`config.mk`:
```
export PLATFORM = asap7
export DESIGN_NAME = pending_encoder_32_to_5
export DESIGN_NICKNAME = d
export VERILOG_FILES = /design/src/rtl/pending_encoder_32_to_5.sv
export SDC_FILE = /design/constraint.sdc
export NUM_CORES = 1
export LEC_CHECK = 0
export BUFFER_PORTS_ARGS = -buffer_cell BUFx2_ASAP7_75t_R
export CAP_MARGIN = 20
export CORE_ASPECT_RATIO = 0.8
export CORE_MARGIN = 1.5
export CORE_UTILIZATION = 50
export CORNER = TC
export DETAILED_ROUTE_END_ITERATION = 7
export PLACE_DENSITY = 0.7
export SLEW_MARGIN = 15
export SYNTH_ARGS = -nofsm -noshare
export SYNTH_HDL_FRONTEND = slang
export SYNTH_SLANG_ARGS = --single-unit
```
`constraint.sdc`:
```
# times in ps, capacitances in fF
create_clock -name clk -period 1780 [get_ports clk]
set_input_delay 89 -clock clk [delete_from_list [all_inputs] [get_ports clk]]
set_output_delay 89 -clock clk [all_outputs]
set_load 1 [all_outputs]
```
`src/rtl/pending_encoder_32_to_5.sv`:
```
// Sequential 32-to-5 encoder: accumulates multi-hot requests into a pending
// register and hands out one index per handshake in round-robin order.
module pending_encoder_32_to_5 (
  input  logic        clk,
  input  logic        rst,
  input  logic        ena,
  input  logic [31:0] set_mask,
  input  logic        flush,
  input  logic        out_ready,
  output logic        out_valid,
  output logic [4:0]  out_idx,
  output logic [31:0] pending,
  output logic        busy
);

  logic [31:0] pend_q, pend_d;
  logic        valid_q, valid_d;
  logic [4:0]  idx_q, idx_d;
  logic [4:0]  ptr_q, ptr_d;

  logic        sel_hit;
  logic [4:0]  sel;
  logic        found;
  logic        free;
  logic [31:0] load_oh;

  // Scan the 32 positions starting at ptr; 5-bit addition wraps the search.
  always_comb begin
    sel   = '0;
    found = 1'b0;
    for (int unsigned i = 0; i < 32; i++) begin
      if (!found && pend_q[ptr_q + 5'(i)]) begin
        sel   = ptr_q + 5'(i);
        found = 1'b1;
      end
    end
  end

  assign sel_hit = |pend_q;
  assign free    = !valid_q || out_ready;

  always_comb begin
    load_oh = '0;
    valid_d = valid_q;
    idx_d   = idx_q;
    ptr_d   = ptr_q;
    if (free) begin
      valid_d = sel_hit;
      if (sel_hit) begin
        load_oh = 32'd1 << sel;
        idx_d   = sel;
        ptr_d   = sel + 5'd1;
      end
    end
    // Set is applied after the load-clear so a colliding set stays pending.
    pend_d = (pend_q & ~load_oh) | (ena ? set_mask : '0);
  end

  always_ff @(posedge clk) begin
    if (rst || flush) begin
      pend_q  <= '0;
      valid_q <= 1'b0;
      idx_q   <= '0;
      ptr_q   <= '0;
    end else begin
      pend_q  <= pend_d;
      valid_q <= valid_d;
      idx_q   <= idx_d;
      ptr_q   <= ptr_d;
    end
  end

  assign out_valid = valid_q;
  assign out_idx   = idx_q;
  assign pending   = pend_q;
  assign busy      = valid_q || sel_hit;

endmodule

```
==> flow_summary.ini, run 1 <==
[timing]
setup_tns_ps = 0
finalHoldViolations = 0
period_minus_slack_ps = 1008
worst_slack_ps = 771.9
fin_worst_skew_ps = 3.528
worstMarginPinSlew_ps = 231.6
post-route-period-util_pct = 56.63
max-slew-margin-rel_pct = 27.64
slew_viol_final = 0
rsz0062_at_grt = no
max_freq_ghz = 0.9920
setup_violations = 0
timing.hold.ws_ps = 50.84

[floorplan]
core_um2 = 233.3
num_rows = 50
die-area_um2 = 342.8
dieWidth_um = 20.33
start_util_pct = 51.50
io_pins = 76
die_y_um = 16.86

[place]
pre_cts_ws_ps = 819.0
gp_congestion = 0.6970
placement.io_buffers = 75
post-dp-hpwl_um = 3112

[yosys]
ys_seq_area_share_pct = 10.44
synth_cells = 1067
syn_nets = 1104
synth_warnings = 1
postSynthAreaPerCell_um2 = 0.1126
ys_top_cells_by_area = DFFHQNx1 10%, OA211x2 9.2%, OR3x1 6.6%
synth-simple-area-share_pct = 38.36
ys_ff_latch = 43
synth_area_um2 = 120.1
synth_top_area_share_pct = 10.44
synthAdderAreaFrac_pct = 0
synth-compound-area-share_pct = 38.00
ys_types = 48
synthFlopType = DFFHQNx1
async_flop_share_pct = 0
synth_comb_area_leader = simple AND/OR/NAND/NOR gates
yosysMostFrequentCell = OA211x2
synth_common_cells = 95 x OA211x2, 90 x OR3x1, 73 x NAND2x1
yosysTopAreaCell = DFFHQNx1
post_synth_xor_area_fraction_pct = 5.498

[outcome]
outcome = finished clean

[critical_path]
worstPathMaxFanout = 70
startpoint = ptr_q[0]$_SDFFE_PP0P_
path_class = register to register
worstPathCellList = BUFx3 -> INVx1 -> AOI21x1 -> OR3x1 -> AND4x1 -> AO221x1 -> OR5x1 -> NOR2x1 -> AND4x1 -> AND3x1 -> AND3x1 -> NOR3x1 -> AOI21x1 -> OR5x1 -> AO32x1
slowest_stage = DFFHQNx3
crit-reg2reg-launch = ptr_q[0]$_SDFFE_PP0P_
end_kind = register
arrival_ps = 1057
crit_path_start_kind = register
slowest_delay_ps = 138
required_ps = 1829

[route]
wl_m4_um = 842
dr.pass1.iters = 4
finalWirelength_um = 3969
wl_m2_um = 1335
wl_m3_um = 1669
via_per_inst = 10.33
wl_per_cell_um = 3.369
drt.antenna.violating_nets = 0
route.detailed.drc = 0
vias = 12167
drt-initial-drc-count = 436

[cts]
cts.clk_slew.worst_paths_ps = 26
clockBufferDepth = 2
clock_sinks = 43
cts_tree = done
clockRootBuffer = BUFx4
numCtsBuffers = 5
postCtsSetupBuffers = 0
ctsHtreeMaxLevel = 2
hold_buffers = 0
clock_latency_ps = 59
cts_resized = 0

[cells_and_area]
nets = 1114
antenna_cells = 0
synthToLayoutAreaGrowth_pct = 2.621
drive_above_1_share_pct = 39.61

[run]
drv_cap = 0

[global_route]
grt_overflow = 0
grt_max_degree = 71
grt_pass1_wl_um = 5661
first_global_vias = 9748
grtUsageTotal_pct = 13.13

[min_path]
hp-class = input port to register
hold_start = set_mask[22]
[placed cells by master, fill, tap and decap left out, drive strengths merged, types with 2 or more instances in the layout]
cell type   n
AO32       36
AND2       65
BUF        91
NOR3       21
AO21       46
OR3        92
AOI221      3
AND4       29
XNOR2      39
NOR2       29
OA211      95
AOI211     16
AO221       8
NAND3       7
OA21       58
OAI22       3
OA22        2
OA31        3
AO22        4
AO33        5
XOR2        2
AND5       13
OA33       21
INV        55
AO211       9
OR5        15
OR2        26
AOI21      25
OR4        56
NAND2      74
AOI22      10
DFFHQN     43
OAI21      22
AO31        3
AND3       50
[registers in the layout (all words and copies together) (netlist names)]
register / flops
ptr_q: 5
out_idx: 5
out_valid: 1
pending: 32
[kinds of logic (layout without fill, tap and decap cells)]
logic type                count (synthesis)  in the layout
AOI/OAI and AO/OA                       371            371
xor gates and xnor gates                 41             41
buffers and inverters                   135            146
DFF                                      43             43
and+or+nand+nor                         477            477
[metal layers]
metal | track usage, % | vias up | share of wire (%)
M2 | 32.49 | 6342 | 34
M1 | - | 4198 | -
M6 | 0 | 0 | 0.33
M5 | 1.755 | 18 | 2.7
M7 | 0 | - | 0
M3 | 22.88 | 1471 | 42
M4 | 7.075 | 138 | 21
[worst paths after layout]
| path | endpoint | slack [ps] | depth (start not counted) |
|---|---|---|---|
| worst max-delay path | pending[6]$_SDFF_PP0_ | 772 | 15 |
| worst min-delay path | pending[22]$_SDFF_PP0_ | 51 | 2 |
| worst max register to register | pending[6]$_SDFF_PP0_ | 772 | 15 |
| worst min register to register | out_idx[4]$_SDFFE_PP0P_ | 70 | 3 |
[worst max-delay path, delay by kind of cell, from the launching register on]
family	cells	cell delay (ps)
simple gates	9	452
buf+inv	2	162
flops	1	138
compound gates	4	199
[per-stage QoR]
stage / util, % / instance area (µm²) / cells
5_1_grt: 52.85 / 123.3 / 1178
3_5_place_dp: 52.41 / 122.3 / 1168
3_3_place_gp: 52.41 / 122.3 / 1168
2_1_floorplan: - / 120.1 / 1067
4_1_cts: 52.73 / 123.0 / 1176
6_report: 52.85 / 123.3 / 1178
[final cells by class]
cell class | instances | area (µm²)
tap | 100 | 2.916
clock buffer | 8 | 0.7290
inverter | 55 | 2.435
timing repair buffer | 83 | 6.284
fill | 1302 | 110.0
multi-input combinational | 889 | 98.34
sequential | 43 | 12.58
Power of run 1 is left out: the tool's default activity adds up to more than one toggle a clock period on the data nets, which glitch-free logic cannot reach.
==> run 2, diff against run 1 <==
--- a/config.mk
+++ b/config.mk
@@ -12,7 +12,7 @@
 export CORE_UTILIZATION = 50
 export CORNER = TC
 export DETAILED_ROUTE_END_ITERATION = 7
-export PLACE_DENSITY = 0.7
+export PLACE_DENSITY = 0.73
 export SLEW_MARGIN = 15
 export SYNTH_ARGS = -nofsm -noshare
 export SYNTH_HDL_FRONTEND = slang
==> constraint.sdc (replaced) <==
# times in ps, capacitances in fF
create_clock -name clk -period 860 [get_ports clk]
set_input_delay 43 -clock clk [delete_from_list [all_inputs] [get_ports clk]]
set_output_delay 43 -clock clk [all_outputs]
set_load 1 [all_outputs]
==> flow_summary.ini, run 2 (synthesized netlist as in run 1, its figures left out) <==
[outcome]
outcome = finished clean

[floorplan]
die_y_um = 16.86
die-area_um2 = 342.8
io_pins = 76
dieWidth_um = 20.33
start_util_pct = 51.50
num_rows = 50
core_um2 = 233.3

[route]
drt.antenna.violating_nets = 0
vias = 12215
wl_per_cell_um = 3.388
drt-initial-drc-count = 538
dr.pass1.iters = 4
route.detailed.drc = 0
via_per_inst = 10.29
finalWirelength_um = 4022

[cells_and_area]
largest_register_ffs = 32
seq_area_um2 = 12.58
final_core_util_pct = 53.33
multi_input_area_um2 = 98.34
synthToLayoutAreaGrowth_pct = 3.544
nets = 1125
final_common_cell = OA211x2
layout_common_cells = 95 x OA211x2, 90 x OR3x1, 76 x BUFx2
fillers = 1260
antenna_cells = 0
drive_above_1_share_pct = 40.11

[critical_path]
cp_top_family = simple AND/OR/NAND/NOR gates
reg2reg_depth = 15
cp_num_buf_inv = 2
crit_path_start_kind = register
r2r-end = pending[0]$_SDFF_PP0_
arrival_ps = 894
crit-reg2reg-launch = ptr_q[0]$_SDFFE_PP0P_
path_depth = 15
worstPathMaxFanout = 64
worstPathCellList = BUFx10 -> BUFx6f -> NAND2x1 -> OA211x2 -> OA33x2 -> AND2x2 -> OA21x2 -> OR5x1 -> OR2x2 -> OR4x1 -> OR3x1 -> NOR2x1 -> NOR2x1 -> OR5x1 -> AO32x1
ff2ff_setup_slack_ps = 22
slowest_delay_ps = 112
path_class = register to register
required_ps = 916
slowest_stage = DFFHQNx3
end_kind = register
startpoint = ptr_q[0]$_SDFFE_PP0P_
crit_end = pending[0]$_SDFF_PP0_

[global_route]
grt_max_degree = 66
first_global_vias = 9596
grt_overflow = 0
grtUsageTotal_pct = 13.36
grt_pass1_wl_um = 5768

[cts]
clockRootBuffer = BUFx4
numCtsBuffers = 5
ctsHtreeMaxLevel = 2
cts_tree = done
clockBufferDepth = 2
postCtsSetupBuffers = 0
clock_latency_ps = 59
cts.clk_slew.worst_paths_ps = 25
hold_buffers = 0
clock_sinks = 43
cts_resized = 0

[timing]
max_freq_ghz = 1.193
rsz0062_at_grt = no
timing.hold.ws_ps = 4.514
slew_viol_final = 0
setup_violations = 0
period_minus_slack_ps = 838.1
fin_worst_skew_ps = 3.657
finalHoldViolations = 0
setup_tns_ps = 0
max-slew-margin-rel_pct = 54.93
worstMarginPinSlew_ps = 144.2
post-route-period-util_pct = 97.45

[place]
post-dp-hpwl_um = 3218
gp_congestion = 0.7066
placement.io_buffers = 75

[run]
drv_cap = 0

[min_path]
hp-class = input port to register
-- run 2: cell count changes in the layout (fill, tap and decap cells not counted), sizes merged --
cell  previous run  this run
BUF             91       100
-- run 2: worst register-to-register path: stages (launching register included) --
cell and delay [ps]:
DFFHQNx3 112, BUFx10 72, BUFx6f 49, NAND2x1 16, OA211x2 43, OA33x2 42
AND2x2 29, OA21x2 32, OR5x1 67, OR2x2 61, OR4x1 70, OR3x1 57
NOR2x1 29, NOR2x1 58, OR5x1 67, AO32x1 32
-- run 2: how the worst min path moves through the flow --
stage	start	end	depth (start not counted)
2_1_floorplan	set_mask[15]	pending[15]$_SDFF_PP0_	2
3_3_place_gp	out_idx[4]$_SDFFE_PP0P_	out_idx[4]$_SDFFE_PP0P_	3
3_5_place_dp	set_mask[30]	pending[30]$_SDFF_PP0_	2
4_1_cts	set_mask[30]	pending[30]$_SDFF_PP0_	2
5_1_grt	set_mask[9]	pending[9]$_SDFF_PP0_	2
6_report	set_mask[9]	pending[9]$_SDFF_PP0_	2
-- run 2: stage by stage --
stage | cell area, µm² | std cells | worst slack [ps]
2_1_floorplan | 120.1 | 1067 | 191.6
5_1_grt | 124.4 | 1187 | 18.95
3_5_place_dp | 123.8 | 1181 | 54.73
4_1_cts | 124.4 | 1187 | 57.67
6_report | 124.4 | 1187 | 21.94
3_3_place_gp | 123.8 | 1181 | 64.97
-- run 2: area by class of cell --
class	instances	area share [%]
repair buffers	94	6.060
multi-input cells	889	79.06
inverters	55	1.957
well taps	100	2.344
flip-flops and latches	43	10.11
clock buffers	6	0.4688
-- run 2: layer usage --
metal	wire length, µm	track usage (%)	share of wire (%)	vias to the layer above
M7	0	0	0	-
M6	13	0.2358	0.32	0
M5	100	1.506	2.5	14
M4	878	7.928	22	155
M3	1692	23.00	42	1427
M2	1338	32.82	33	6399
M1	-	-	-	4220
Power of run 2 is left out for the same reason.
==> run 3, diff against run 2 <==
--- a/config.mk
+++ b/config.mk
@@ -11,6 +11,7 @@
 export CORE_MARGIN = 1.5
 export CORE_UTILIZATION = 50
 export CORNER = TC
+export CTS_BUF_LIST = BUFx8_ASAP7_75t_R
 export DETAILED_ROUTE_END_ITERATION = 7
 export PLACE_DENSITY = 0.73
 export SLEW_MARGIN = 15
==> flow_summary.ini, run 3 (synthesized netlist as in run 1, its figures left out) <==
[outcome]
outcome = finished clean

[global_route]
grt_overflow = 0
grt_pass1_wl_um = 5766
grt_max_degree = 66
grtUsageTotal_pct = 13.37
first_global_vias = 9597

[cts]
hold_buffers = 0
clock_latency_ps = 49
numCtsBuffers = 5
clockRootBuffer = BUFx8
cts_tree = done
cts.clk_slew.worst_paths_ps = 17
clock_sinks = 43
postCtsSetupBuffers = 0
ctsHtreeMaxLevel = 2
cts_resized = 0
clockBufferDepth = 2

[floorplan]
start_util_pct = 51.50
num_rows = 50
die-area_um2 = 342.8
io_pins = 76
dieWidth_um = 20.33
core_um2 = 233.3
die_y_um = 16.86

[route]
wl_per_cell_um = 3.377
wl_m2_um = 1312
wl_m3_um = 1679
drt-initial-drc-count = 551
dr.pass1.iters = 4
route.detailed.drc = 0
wl_m4_um = 895
finalWirelength_um = 4009
via_per_inst = 10.24
vias = 12159
drt.antenna.violating_nets = 0

[cells_and_area]
drive_above_1_share_pct = 40.02
nets = 1125
layout_common_cells = 95 x OA211x2, 90 x OR3x1, 75 x BUFx2
antenna_cells = 0
largest_register_ffs = 32
final_common_cell = OA211x2
synthToLayoutAreaGrowth_pct = 3.823

[min_path]
hold_start = set_mask[9]
hp-class = input port to register

[timing]
max_freq_ghz = 1.202
slew_viol_final = 0
finalHoldViolations = 0
setup_tns_ps = 0
fin_worst_skew_ps = 2.724
worstMarginPinSlew_ps = 145.3
setup_violations = 0
worst_slack_ps = 28.14
rsz0062_at_grt = no
max-slew-margin-rel_pct = 54.60
post-route-period-util_pct = 96.73
period_minus_slack_ps = 831.9
timing.hold.ws_ps = 16.83

[critical_path]
required_ps = 905
slowest_delay_ps = 109
r2r-end = pending[0]$_SDFF_PP0_
reg2reg_depth = 15
worstPathMaxFanout = 64
cp_top_family = simple AND/OR/NAND/NOR gates
path_class = register to register
startpoint = ptr_q[0]$_SDFFE_PP0P_
ff2ff_setup_slack_ps = 28
slowest_stage = DFFHQNx3
crit_end = pending[0]$_SDFF_PP0_
worstPathCellList = BUFx10 -> BUFx6f -> NAND2x1 -> OA211x2 -> OA33x2 -> AND2x2 -> OA21x2 -> OR5x1 -> OR2x2 -> OR4x1 -> OR3x1 -> NOR2x1 -> NOR2x1 -> OR5x1 -> AO32x1
cp_num_buf_inv = 2
crit_path_start_kind = register
crit-reg2reg-launch = ptr_q[0]$_SDFFE_PP0P_
end_kind = register
path_depth = 15
arrival_ps = 877

[place]
post-dp-hpwl_um = 3218
pre_cts_ws_ps = 54.73
placement.io_buffers = 75
gp_congestion = 0.7066

[run]
drv_cap = 0
-- run 3: cell count changes in the layout (fill, tap and decap cells not counted), sizes merged --
| cell | delta |
|---|---|
| INV | +1 |
| BUF | -1 |
-- run 3: per-layer routing --
| metal | GRT usage (%) | up-vias | part of all wire [%] |
|---|---|---|---|
| M2 | 32.83 | 6321 | 33 |
| M3 | 22.98 | 1433 | 42 |
| M5 | 1.577 | 26 | 2.5 |
| M7 | 0 | - | 0 |
| M4 | 7.928 | 159 | 22 |
| M6 | 0.2358 | 0 | 0.47 |
| M1 | - | 4220 | - |
-- run 3: cell type report --
| type | count | area, µm² |
|---|---|---|
| fill | 1260 | 108.5 |
| multi-input combinational | 889 | 98.34 |
| sequential | 43 | 12.58 |
| timing repair buffer | 94 | 7.538 |
| tap | 100 | 2.916 |
| inverter | 55 | 2.435 |
| clock buffer | 5 | 0.8748 |
| clock inverter | 1 | 0.04374 |
-- run 3: worst min-delay path by stage --
stage | slack [ps] | endpoint | cells after the start
2_1_floorplan | 53 | pending[15]$_SDFF_PP0_ | 2
3_3_place_gp | 69 | out_idx[4]$_SDFFE_PP0P_ | 3
3_5_place_dp | 71 | pending[30]$_SDFF_PP0_ | 2
4_1_cts | 17 | pending[30]$_SDFF_PP0_ | 2
5_1_grt | 16 | pending[9]$_SDFF_PP0_ | 2
6_report | 17 | pending[9]$_SDFF_PP0_ | 2
-- run 3: stage by stage --
step	cells	utilization, %	cell area (µm²)
floorplan	1067	-	120.1
global placement	1181	53.08	123.8
detailed placement	1181	53.08	123.8
CTS	1187	53.47	124.7
global route	1187	53.47	124.7
finish	1187	53.47	124.7
Power of run 3 is left out for the same reason.
